**src/rtl/mdu_seq_ctrl_pkg.sv**
```systemverilog
// Shared definitions for the iterative multiply/divide sequencer: operation
// encodings, FSM state encoding, default width and special-value constants.
package mdu_seq_ctrl_pkg;

  localparam int unsigned MDU_XLEN = 64;

  typedef enum logic [2:0] {
    MDU_MUL    = 3'd0,
    MDU_MULH   = 3'd1,
    MDU_MULHSU = 3'd2,
    MDU_MULHU  = 3'd3,
    MDU_DIV    = 3'd4,
    MDU_DIVU   = 3'd5,
    MDU_REM    = 3'd6,
    MDU_REMU   = 3'd7
  } mdu_op_e;

  typedef enum logic [1:0] {
    ST_IDLE = 2'd0,
    ST_CALC = 2'd1,
    ST_FIX  = 2'd2,
    ST_DONE = 2'd3
  } mdu_state_e;

  localparam logic [MDU_XLEN-1:0] MDU_ALL_ONES   = '1;
  localparam logic [MDU_XLEN-1:0] MDU_MOST_NEG   = {1'b1, {(MDU_XLEN-1){1'b0}}};
  localparam logic [MDU_XLEN-1:0] MDU_MOST_NEG_W = {{(MDU_XLEN/2+1){1'b1}}, {(MDU_XLEN/2-1){1'b0}}};

endpackage

```
**src/rtl/mdu_seq_ctrl_iter.sv**
```systemverilog
// mdu_iter_core: one combinational iteration of the unsigned datapath.
//   is_div_i : 1 = restoring-divide step, 0 = shift-add multiply step
//   acc_i    : {hi, lo} product / {remainder, dividend-quotient} register
//   b_i      : multiplicand or divisor magnitude
//   acc_o    : register value after this iteration
module mdu_iter_core #(
  parameter int unsigned XLEN = 64
) (
  input  logic              is_div_i,
  input  logic [2*XLEN-1:0] acc_i,
  input  logic [XLEN-1:0]   b_i,
  output logic [2*XLEN-1:0] acc_o
);

  logic [XLEN:0]   sum;
  logic [XLEN:0]   shl;
  logic [XLEN+1:0] diff;
  logic            unused_diff;

  // diff never exceeds XLEN bits when it is kept, so bit XLEN is don't-care
  assign unused_diff = diff[XLEN];

  always_comb begin
    sum  = {1'b0, acc_i[2*XLEN-1:XLEN]} + (acc_i[0] ? {1'b0, b_i} : '0);
    shl  = acc_i[2*XLEN-1:XLEN-1];
    diff = {1'b0, shl} - {2'b00, b_i};
    if (is_div_i) begin
      // keep the trial difference only when it did not borrow
      if (!diff[XLEN+1]) acc_o = {diff[XLEN-1:0], acc_i[XLEN-2:0], 1'b1};
      else               acc_o = {shl[XLEN-1:0], acc_i[XLEN-2:0], 1'b0};
    end else begin
      acc_o = {sum, acc_i[XLEN-1:1]};
    end
  end

endmodule

```
**src/rtl/mdu_seq_ctrl.sv**
```systemverilog
// mdu_seq_ctrl: RV64M multiply/divide sequencer (IDLE -> CALC -> FIX -> DONE).
//   clk, rst            : clock, synchronous active-high reset
//   flush               : abort any in-flight operation
//   in_valid/in_ready   : request handshake (op, is_word, src1, src2)
//   out_valid/out_ready : result handshake (result)
//   busy                : high whenever the sequencer is not IDLE
module mdu_seq_ctrl
  import mdu_seq_ctrl_pkg::*;
#(
  parameter int unsigned XLEN         = MDU_XLEN,
  parameter bit          FAST_SPECIAL = 1'b1
) (
  input  logic            clk,
  input  logic            rst,
  input  logic            flush,
  input  logic            in_valid,
  output logic            in_ready,
  input  logic [2:0]      op,
  input  logic            is_word,
  input  logic [XLEN-1:0] src1,
  input  logic [XLEN-1:0] src2,
  output logic            out_valid,
  input  logic            out_ready,
  output logic [XLEN-1:0] result,
  output logic            busy
);

  localparam int unsigned HALF = XLEN / 2;
  localparam int unsigned AW   = 2 * XLEN;
  localparam int unsigned CW   = $clog2(XLEN);
  localparam logic [XLEN-1:0] MOST_NEG   = {1'b1, {(XLEN-1){1'b0}}};
  localparam logic [XLEN-1:0] MOST_NEG_W = {{(HALF+1){1'b1}}, {(HALF-1){1'b0}}};

  function automatic logic [XLEN-1:0] sext_half(input logic [HALF-1:0] v);
    return {{(XLEN-HALF){v[HALF-1]}}, v};
  endfunction

  mdu_state_e      state_q, state_d;
  mdu_op_e         op_q, op_d, op_in;
  logic            word_q, word_d, neg_q, neg_d;
  logic [AW-1:0]   acc_q, acc_d, core_acc, mul_neg;
  logic [XLEN-1:0] b_q, b_d, result_q, result_d;
  logic [CW-1:0]   cnt_q, cnt_d;
  logic            out_valid_q, busy_q;
  logic            unused_mul_lo;

  logic            in_div, in_rem, sgn_div, sgn_a, sgn_b, neg_a, neg_b;
  logic            div_zero, div_ovf, special;
  logic [XLEN-1:0] ext_a, ext_b, mag_a, mag_b, spec_res, fix_res, q_v, r_v;

  assign unused_mul_lo = ^mul_neg[XLEN-1:0];

  // Operand extension, magnitudes, result sign and special-case detection
  always_comb begin
    op_in   = mdu_op_e'(op);
    in_div  = op[2];
    in_rem  = op[2] & op[1];
    sgn_div = (op_in == MDU_DIV) || (op_in == MDU_REM);
    sgn_a   = sgn_div || (op_in == MDU_MULH) || (op_in == MDU_MULHSU);
    sgn_b   = sgn_div || (op_in == MDU_MULH);
    ext_a   = src1;
    ext_b   = src2;
    if (is_word) begin
      ext_a = sgn_div ? sext_half(src1[HALF-1:0]) : {{(XLEN-HALF){1'b0}}, src1[HALF-1:0]};
      ext_b = sgn_div ? sext_half(src2[HALF-1:0]) : {{(XLEN-HALF){1'b0}}, src2[HALF-1:0]};
    end
    neg_a    = sgn_a & ext_a[XLEN-1];
    neg_b    = sgn_b & ext_b[XLEN-1];
    mag_a    = neg_a ? -ext_a : ext_a;
    mag_b    = neg_b ? -ext_b : ext_b;
    div_zero = in_div & (ext_b == '0);
    div_ovf  = in_div & sgn_div & (ext_a == (is_word ? MOST_NEG_W : MOST_NEG)) & (ext_b == '1);
    special  = FAST_SPECIAL & (div_zero | div_ovf);
    if (in_rem) spec_res = div_zero ? (is_word ? sext_half(src1[HALF-1:0]) : src1) : '0;
    else        spec_res = div_zero ? '1 : ext_a;
  end

  // Sign correction and half selection applied in FIX
  always_comb begin
    mul_neg = -acc_q;
    q_v     = neg_q ? -acc_q[XLEN-1:0] : acc_q[XLEN-1:0];
    r_v     = neg_q ? -acc_q[AW-1:XLEN] : acc_q[AW-1:XLEN];
    unique case (op_q)
      MDU_MUL:                        fix_res = word_q ? sext_half(acc_q[XLEN-1:HALF]) : acc_q[XLEN-1:0];
      MDU_MULH, MDU_MULHSU, MDU_MULHU: fix_res = neg_q ? mul_neg[AW-1:XLEN] : acc_q[AW-1:XLEN];
      MDU_DIV, MDU_DIVU:              fix_res = word_q ? sext_half(q_v[HALF-1:0]) : q_v;
      default:                        fix_res = word_q ? sext_half(r_v[HALF-1:0]) : r_v;
    endcase
  end

  mdu_iter_core #(.XLEN(XLEN)) u_core (
    .is_div_i (op_q[2]),
    .acc_i    (acc_q),
    .b_i      (b_q),
    .acc_o    (core_acc)
  );

  // State register (with registered status outputs)
  always_ff @(posedge clk) begin
    if (rst) begin
      state_q     <= ST_IDLE;
      out_valid_q <= 1'b0;
      busy_q      <= 1'b0;
    end else begin
      state_q     <= state_d;
      out_valid_q <= (state_d == ST_DONE);
      busy_q      <= (state_d != ST_IDLE);
    end
  end

  // Next-state logic
  always_comb begin
    state_d = state_q;
    unique case (state_q)
      ST_IDLE: if (in_valid) state_d = special ? ST_DONE : ST_CALC;
      ST_CALC: if (cnt_q == '0) state_d = ST_FIX;
      ST_FIX:  state_d = ST_DONE;
      ST_DONE: if (out_ready) state_d = ST_IDLE;
      default: state_d = ST_IDLE;
    endcase
    if (flush) state_d = ST_IDLE;
  end

  // Output / datapath next-value logic
  always_comb begin
    in_ready = (state_q == ST_IDLE) & ~flush;
    op_d     = op_q;
    word_d   = word_q;
    neg_d    = neg_q;
    acc_d    = acc_q;
    b_d      = b_q;
    cnt_d    = cnt_q;
    result_d = result_q;
    unique case (state_q)
      ST_IDLE: begin
        if (in_valid && !flush) begin
          op_d   = op_in;
          word_d = is_word;
          b_d    = mag_b;
          // word dividends start at the top of the low half so N steps consume them
          acc_d  = {{XLEN{1'b0}}, (in_div && is_word) ? (mag_a << HALF) : mag_a};
          neg_d  = in_rem ? neg_a : ((neg_a ^ neg_b) & ~div_zero);
          cnt_d  = is_word ? CW'(HALF - 1) : CW'(XLEN - 1);
          if (special) begin
            result_d = spec_res;
            cnt_d    = '0;
          end
        end
      end
      ST_CALC: begin
        acc_d = core_acc;
        if (cnt_q != '0) cnt_d = cnt_q - CW'(1);
      end
      ST_FIX:  result_d = fix_res;
      default: ;
    endcase
    if (flush) cnt_d = '0;
  end

  // Datapath registers
  always_ff @(posedge clk) begin
    if (rst) begin
      op_q     <= MDU_MUL;
      word_q   <= 1'b0;
      neg_q    <= 1'b0;
      acc_q    <= '0;
      b_q      <= '0;
      cnt_q    <= '0;
      result_q <= '0;
    end else begin
      op_q     <= op_d;
      word_q   <= word_d;
      neg_q    <= neg_d;
      acc_q    <= acc_d;
      b_q      <= b_d;
      cnt_q    <= cnt_d;
      result_q <= result_d;
    end
  end

  assign out_valid = out_valid_q;
  assign busy      = busy_q;
  assign result    = result_q;

endmodule
```
**config.mk**
```make
export PLATFORM = ihp-sg13g2
export DESIGN_NAME = mdu_seq_ctrl
export DESIGN_NICKNAME = d
export VERILOG_FILES = /design/src/rtl/mdu_seq_ctrl_pkg.sv /design/src/rtl/mdu_seq_ctrl_iter.sv /design/src/rtl/mdu_seq_ctrl.sv
export SDC_FILE = /design/constraint.sdc
export NUM_CORES = 2
export LEC_CHECK = 0
export ABC_AREA = 1
export BUFFER_PORTS_ARGS = -buffer_cell sg13g2_buf_2
export CAP_MARGIN = 20
export CORE_UTILIZATION = 58
export CTS_BUF_LIST = sg13g2_buf_16
export DETAILED_ROUTE_END_ITERATION = 8
export PLACE_DENSITY = 0.76
export SKIP_CTS_REPAIR_TIMING = 1
export SLEW_MARGIN = 20
export SYNTH_ARGS = -nofsm -noshare
export SYNTH_HDL_FRONTEND = slang
export SYNTH_SLANG_ARGS = --single-unit
```
**constraint.sdc**
```tcl
create_clock -name clk -period 3.7 [get_ports clk]
set_input_delay 0.185 -clock clk [delete_from_list [all_inputs] [get_ports clk]]
set_output_delay 0.185 -clock clk [all_outputs]
set_load 0.02 [all_outputs]
```
Yosys cells after proc, flatten, opt, wreduce, memory -nomap -nowiden
Index checks and enable logic that the tools add are counted.
- add/sub/neg operators: 8
- multipliers: 0
- div/mod/pow operators: 0
- order comparisons: 0
- equal/unequal tests: 18
- shifts and indexed selects: 0
- mux-type cells: 39
- bitwise gates (word level): 13
- reductions and logical operators: 21
- operator list (cell ; count):
    $mux W64 ; 19
    $mux W128 ; 3
    $neg A64 Y64 ; 4
    $pmux W128 S2 ; 1
    $pmux W64 S3 ; 1
    $neg A128 Y128 ; 1
    $pmux W64 S2 ; 1
    $mux W63 ; 2
    $sub A65 B64 Y66 ; 1
    $add A64 B65 Y65 ; 1
    $eq A64 B64 Y1 ; 1
    $eq A64 B64 Y1 const B ; 1
    $logic_not A64 Y1 ; 1
    $mux W6 ; 4
    $eq A3 B3 Y1 const B ; 4
    $pmux W6 S2 ; 1
    $mux W2 ; 5
    $and A1 B1 Y1 ; 9
    $eq A3 B2 Y1 const B ; 3
    $pmux W2 S4 ; 1
    $eq A2 B2 Y1 const B ; 3
    $eq A3 B1 Y1 const B ; 2
    $logic_not A6 Y1 ; 1
    $reduce_and A3 Y1 ; 2
    18 further kinds ; 27
- register bits: 271
- latch bits: 0
- bits in writable memories: 0
- memory bits (read-only): 0
- input port bits: 137
- word-level logic and storage cells: 109
- memories: 0

Logic depth before layout (Yosys ltp)
- depth after elaboration: 13
- gate-level depth with buffers: 49
- depth with buffers taken out: 48

Hierarchy
Synthesis repeated with hierarchy kept, for this count alone.
- cell total of the unflattened synthesis: 5738
- area, all modules: 60737.8 um2
- modules (own cells, without submodules) (module ; instances ; cells each ; area an instance (um2) ; sequential area each (um2)):
    mdu_seq_ctrl ; 1 ; 3779 ; 43920.3 ; 13276.0
    mdu_iter_core ; 1 ; 1959 ; 16817.5 ; 0.0

Worst setup path before layout
No wires, ideal clock.
- path kind: reg2reg
- from: register acc_q[0]
- to: register result_q[41], in the netlist result[41]
- setup time: 0.122 ns
- arrival: 3.520 ns
- data required time: 3.578 ns
- slack: 0.058 ns
- cell stages (with the launch flop): 42
- path buffers: 1
- period minus slack after synthesis: 3.642 ns
- cells stage by stage: dfrbpq_1 buf_16 nor3_2 nand3_1 nor2_2 nand3_1 nor2_1 nand2_2 nor3_2 nand2_2 nor2_1 nand3_1 nor2_2 nand2_2 nor3_2 inv_2 nor3_2 inv_2 [6 not listed] nor3_2 inv_4 nor3_2 nand2_2 nor2_2 nand4_1 nand2_2 inv_4 nor2b_1 nand2_2 nor2b_2 inv_2 nor2b_2 nand2_2 xnor2_1 o21ai_1 o21ai_1 a21oi_2
- longest elaborated chain between the ends: 5
- elaborated cells between the ends (all ways): 7
- classes of those cells: add/sub: 2; mux: 5
- RTL lines (item ; RTL line ; text):
    from (decl) ; mdu_seq_ctrl.sv:41 ; logic [AW-1:0] acc_q, acc_d, core_acc, mul_neg;
    from (signal assigned) ; mdu_seq_ctrl.sv:166 ; acc_q <= '0;
    from (signal assigned) ; mdu_seq_ctrl.sv:174 ; acc_q <= acc_d;
    $neg A64 Y64 ; mdu_seq_ctrl.sv:81 ; q_v = neg_q ? -acc_q[XLEN-1:0] : acc_q[XLEN-1:0];
    $mux W64 ; mdu_seq_ctrl.sv:81 ;
    $mux W64 ; mdu_seq_ctrl.sv:86 ; MDU_DIV, MDU_DIVU: fix_res = word_q ? sext_half(q_v[HALF-1:0]) : q_v;
    $pmux W64 S3 * ; mdu_seq_ctrl.sv:83 ; unique case (op_q)
    $pmux W64 S2 * ; mdu_seq_ctrl.sv:134 ; unique case (state_q)
    to (signal assigned) ; mdu_seq_ctrl.sv:177 ; result_q <= result_d;
    to (decl) ; mdu_seq_ctrl.sv:42 ; logic [XLEN-1:0] b_q, b_d, result_q, result_d;
Every way passes the cells marked *; elsewhere a longest branch is shown, timed or not.
A chain may end at the register's enable or synchronous reset.

Worst setup path in the final report
- from: input src2[0]
- to: register result_q[41], in the netlist result[41]
- longest elaborated chain between the ends: 9
- elaborated cells between the ends (all ways): 15
- classes of those cells: eq/ne: 2; mux: 8; bitwise: 3; reduce/logical: 2
- RTL lines (item ; RTL line ; text):
    from (decl) ; mdu_seq_ctrl.sv:21 ; input logic [XLEN-1:0] src2,
    $mux W64 ; mdu_seq_ctrl.sv:65 ; ext_b = sgn_div ? sext_half(src2[HALF-1:0]) : {{(XLEN-HALF){1'b0}}, src2[HALF-1:0]};
    $mux W64 * ; mdu_seq_ctrl.sv:63 ; if (is_word) begin
    $logic_not A64 Y1 ; mdu_seq_ctrl.sv:71 ; div_zero = in_div & (ext_b == '0);
    $and A1 B1 Y1 ; mdu_seq_ctrl.sv:71 ;
    $mux W64, on equally long branches ; mdu_seq_ctrl.sv:75, mdu_seq_ctrl.sv:74 ;
    $mux W64 ; mdu_seq_ctrl.sv:74 ; if (in_rem) spec_res = div_zero ? (is_word ? sext_half(src1[HALF-1:0]) : src1) : '0;
    $mux W64 ; mdu_seq_ctrl.sv:144 ; if (special) begin
    $mux W64 ; mdu_seq_ctrl.sv:136 ; if (in_valid && !flush) begin
    $pmux W64 S2 ; mdu_seq_ctrl.sv:134 ;
Every way passes the cells marked *; elsewhere a longest branch is shown, timed or not. The select of a mux whose other input is x is not followed.

==> results.txt <==
vias per cell: 6.42
highest-count cells in the layout ignoring fill and taps: nand2_1, a21oi_1, buf_1
worst-margin pin slew: 707 ps
area delta synth->final: 13.0%
post-route setup slack: -307 ps
CP max FO: 7
Worst Hold End: result[16]
DR iter-0 viols: 3,601
WS Path Type: input port to flop
max_slew headroom: 71.8%
max_cap viols: 0
Mapped Cells: 5,579
CTS tree: done
critical path arrival: 4170 ps
clock root cell: buf_16
per-cell routed wire length: 28.0 um
DR top layer: Metal5
DIE AREA: 129,000 um2
Critical Path Sink Type: flop
Cell Pwr Density: 138 nW/um2
share of cells above drive strength 1: 11.1%
fin util: 66.1%
cell area after layout: 68,700 um2
core area: 104,000 um2
worst min path class: input port to flop
CP dominant cell by count: nor2_2
Layout Nets: 6,551
GR Util All Layers: 17.4%
first drt pass iteration count: 7
# fillers: 5,863
VDD IR max: 4.98 mV
failing checks: setup timing
Port Buffers: 203
Metal4 wire len: 20,500 um
worst r2r src: acc_q[0]
Die Y: 359 um
DP HPWL: 150,000 um
I/O Pins: 204
syn_area_per_cell: 10.9 um2
WP data required: 3860 ps
Hold Vio Cnt, Final: 0
Post-Route WL: 180,000 um
Slowest Stage Delay on Critical Path: 210 ps
final estimated routing congestion in global placement: 0.595
Metal3 WL: 80,300 um
Worst setup startpoint: src2[0]
via count: 41,200
outcome: complete, but fails checks
multi-input combinational cell area: 38,000 um2
Clock Sinks: 271
crit share post-route: 108%
final setup violation count: 68
first-pass GRT wire length: 262,000 um
Ys Warns: 1
Synth Register Bits: 271
most common cell after layout, fill and taps aside: nand2_1
grt ovf: 0
RSZ-0062 raised after global routing: true
synth unique cells: 40
initial antenna violation count: 0
n_taps: 0
dpl cells: 6,287
Max Root-Sink Buffers: 3
Max Fclk: 0.250 GHz
cell leakage power: 2510 nW
hold path startpoint: src1[16]
Final Skew: 8.58 ps
worst hold stages: 3
placement-stage cell area: 64,800 um2
minimum clock period: 4010 ps
Final Max Tran Viols: 0
Worst R2R Setup Slack: -280 ps
CP max stage cell: nor4_2
cell depth of the worst flop-to-flop path: 39
row cnt: 85
CTS clk-pin slew, worst paths: 30 ps
Clock Latency Late Sink: 290 ps
total power draw: 9.49 mW
Metal2 wire length: 77,300 um
Sequential Area: 13,300 um2
vias in the first global route: 37,000
H-tree depth: 3
largest net degree at the start of global routing: 9
Initial Utilization: 58.5%
RR Endpoint: result[61]
DRC viols: 0
Final Non-Filler Cells: 6,420
die width: 359 um
area of the mapped netlist: 60,800 um2
CP Launch Type: input port
total CTS buffers: 43
max-fanout violation count: 0
Post-DRT Antenna Nets: 0
sequential element share of the synthesized area: 21.8%
worst max path at each step:
stage / to / cells after the start
2_1_floorplan: result[41] / 41
3_3_place_gp: result[43] / 37
3_5_place_dp: result[2] / 39
4_1_cts: result[46] / 43
5_1_grt: result[2] / 40
6_report: result[41] / 40
per-stage QoR:
step,setup TNS (ps),setup WS (ps),hold WS (ps)
2_1_floorplan,0,57.6,283
3_3_place_gp,-16710,-314,296
3_5_place_dp,-31270,-477,302
4_1_cts,-13110,-305,50.0
5_1_grt,-30700,-484,36.8
6_report,-17170,-307,113
flip-flops by register name, summed over array words and instances, names as in the netlist:
name       flops
b_q           64
busy           1
cnt_q          6
word_q         1
result        64
op_q           3
out_valid      1
neg_q          1
acc_q        128
state_q        2
per-layer routing:
layer | track usage (%) | up-vias
Metal2 | 39.4 | 18700
Metal5 | 0.272 | -
Metal3 | 28.7 | 2613
Metal1 | - | 19900
Metal4 | 2.20 | 109
logic make-up after synthesis:
family                    share of synthesized area [%]
AOI/OAI and AO/OA                                  23.8
xor gates and xnor gates                           5.87
buffers and inverters                              16.5
DFF                                                21.8
other                                            0.0119
and+or+nand+nor                                    32.0
synthesized netlist by cell type:
| library cell | count | area [um2] |
|---|---|---|
| nand2b_1 | 55 | 499 |
| dlygate4sd2_1 | 2 | 29.0 |
| nor4_2 | 1 | 21.8 |
| xor2_1 | 23 | 334 |
| nand2_1 | 897 | 6510 |
| inv_16 | 1 | 34.5 |
| and3_1 | 15 | 191 |
| nand2_2 | 41 | 446 |
| nand3_1 | 260 | 2360 |
| buf_8 | 58 | 1370 |
| nor2_1 | 645 | 4680 |
| a22oi_1 | 38 | 412 |
| inv_4 | 17 | 185 |
| nor4_1 | 70 | 762 |
| nor3_1 | 154 | 1400 |
| a21o_2 | 1 | 14.5 |
| a221oi_1 | 53 | 769 |
| nor2_2 | 45 | 490 |
| buf_4 | 8 | 116 |
| inv_1 | 611 | 3330 |
| inv_8 | 2 | 36.3 |
| and4_2 | 1 | 16.3 |
| and2_1 | 33 | 299 |
| tiehi | 1 | 7.26 |
| buf_1 | 382 | 2770 |
| buf_16 | 40 | 1810 |
| nor3_2 | 19 | 310 |
| dfrbpq_1 | 271 | 13300 |
| nor2b_2 | 6 | 76.2 |
| nand2b_2 | 3 | 43.5 |
| a21oi_1 | 837 | 7590 |
| o21ai_1 | 537 | 4870 |
| nor2b_1 | 43 | 390 |
| inv_2 | 24 | 174 |
| nand4_1 | 47 | 512 |
| nand3b_1 | 36 | 457 |
| a21oi_2 | 27 | 392 |
| xnor2_1 | 223 | 3240 |
| buf_2 | 18 | 163 |
| a21o_1 | 34 | 432 |
critical path: cells and delay by family:
| family | cells | cell delay [ps] |
|---|---|---|
| compound gates | 3 | 230 |
| simple gates | 30 | 3230 |
| buf+inv | 7 | 500 |
final cells by class:
cell class / count / share of cell area, %
inverters: 655 / 5.49
tie cells: 271 / 2.86
multi-input cells: 4144 / 55.3
diodes: 1 / 0.00792
clock buffers: 49 / 3.24
repair buffers: 1028 / 13.8
flip-flops and latches: 271 / 19.3
clock inverters: 1 / 0.00792
report_power, final:
part	total [mW]	switching [mW]	internal (mW)
Combinational	2.23	1.45	0.785
Sequential	4.31	0.149	4.16
Clock	2.95	1.02	1.93
Total	9.49	2.61	6.87
Note: power is estimated with default switching activity, not from simulation.
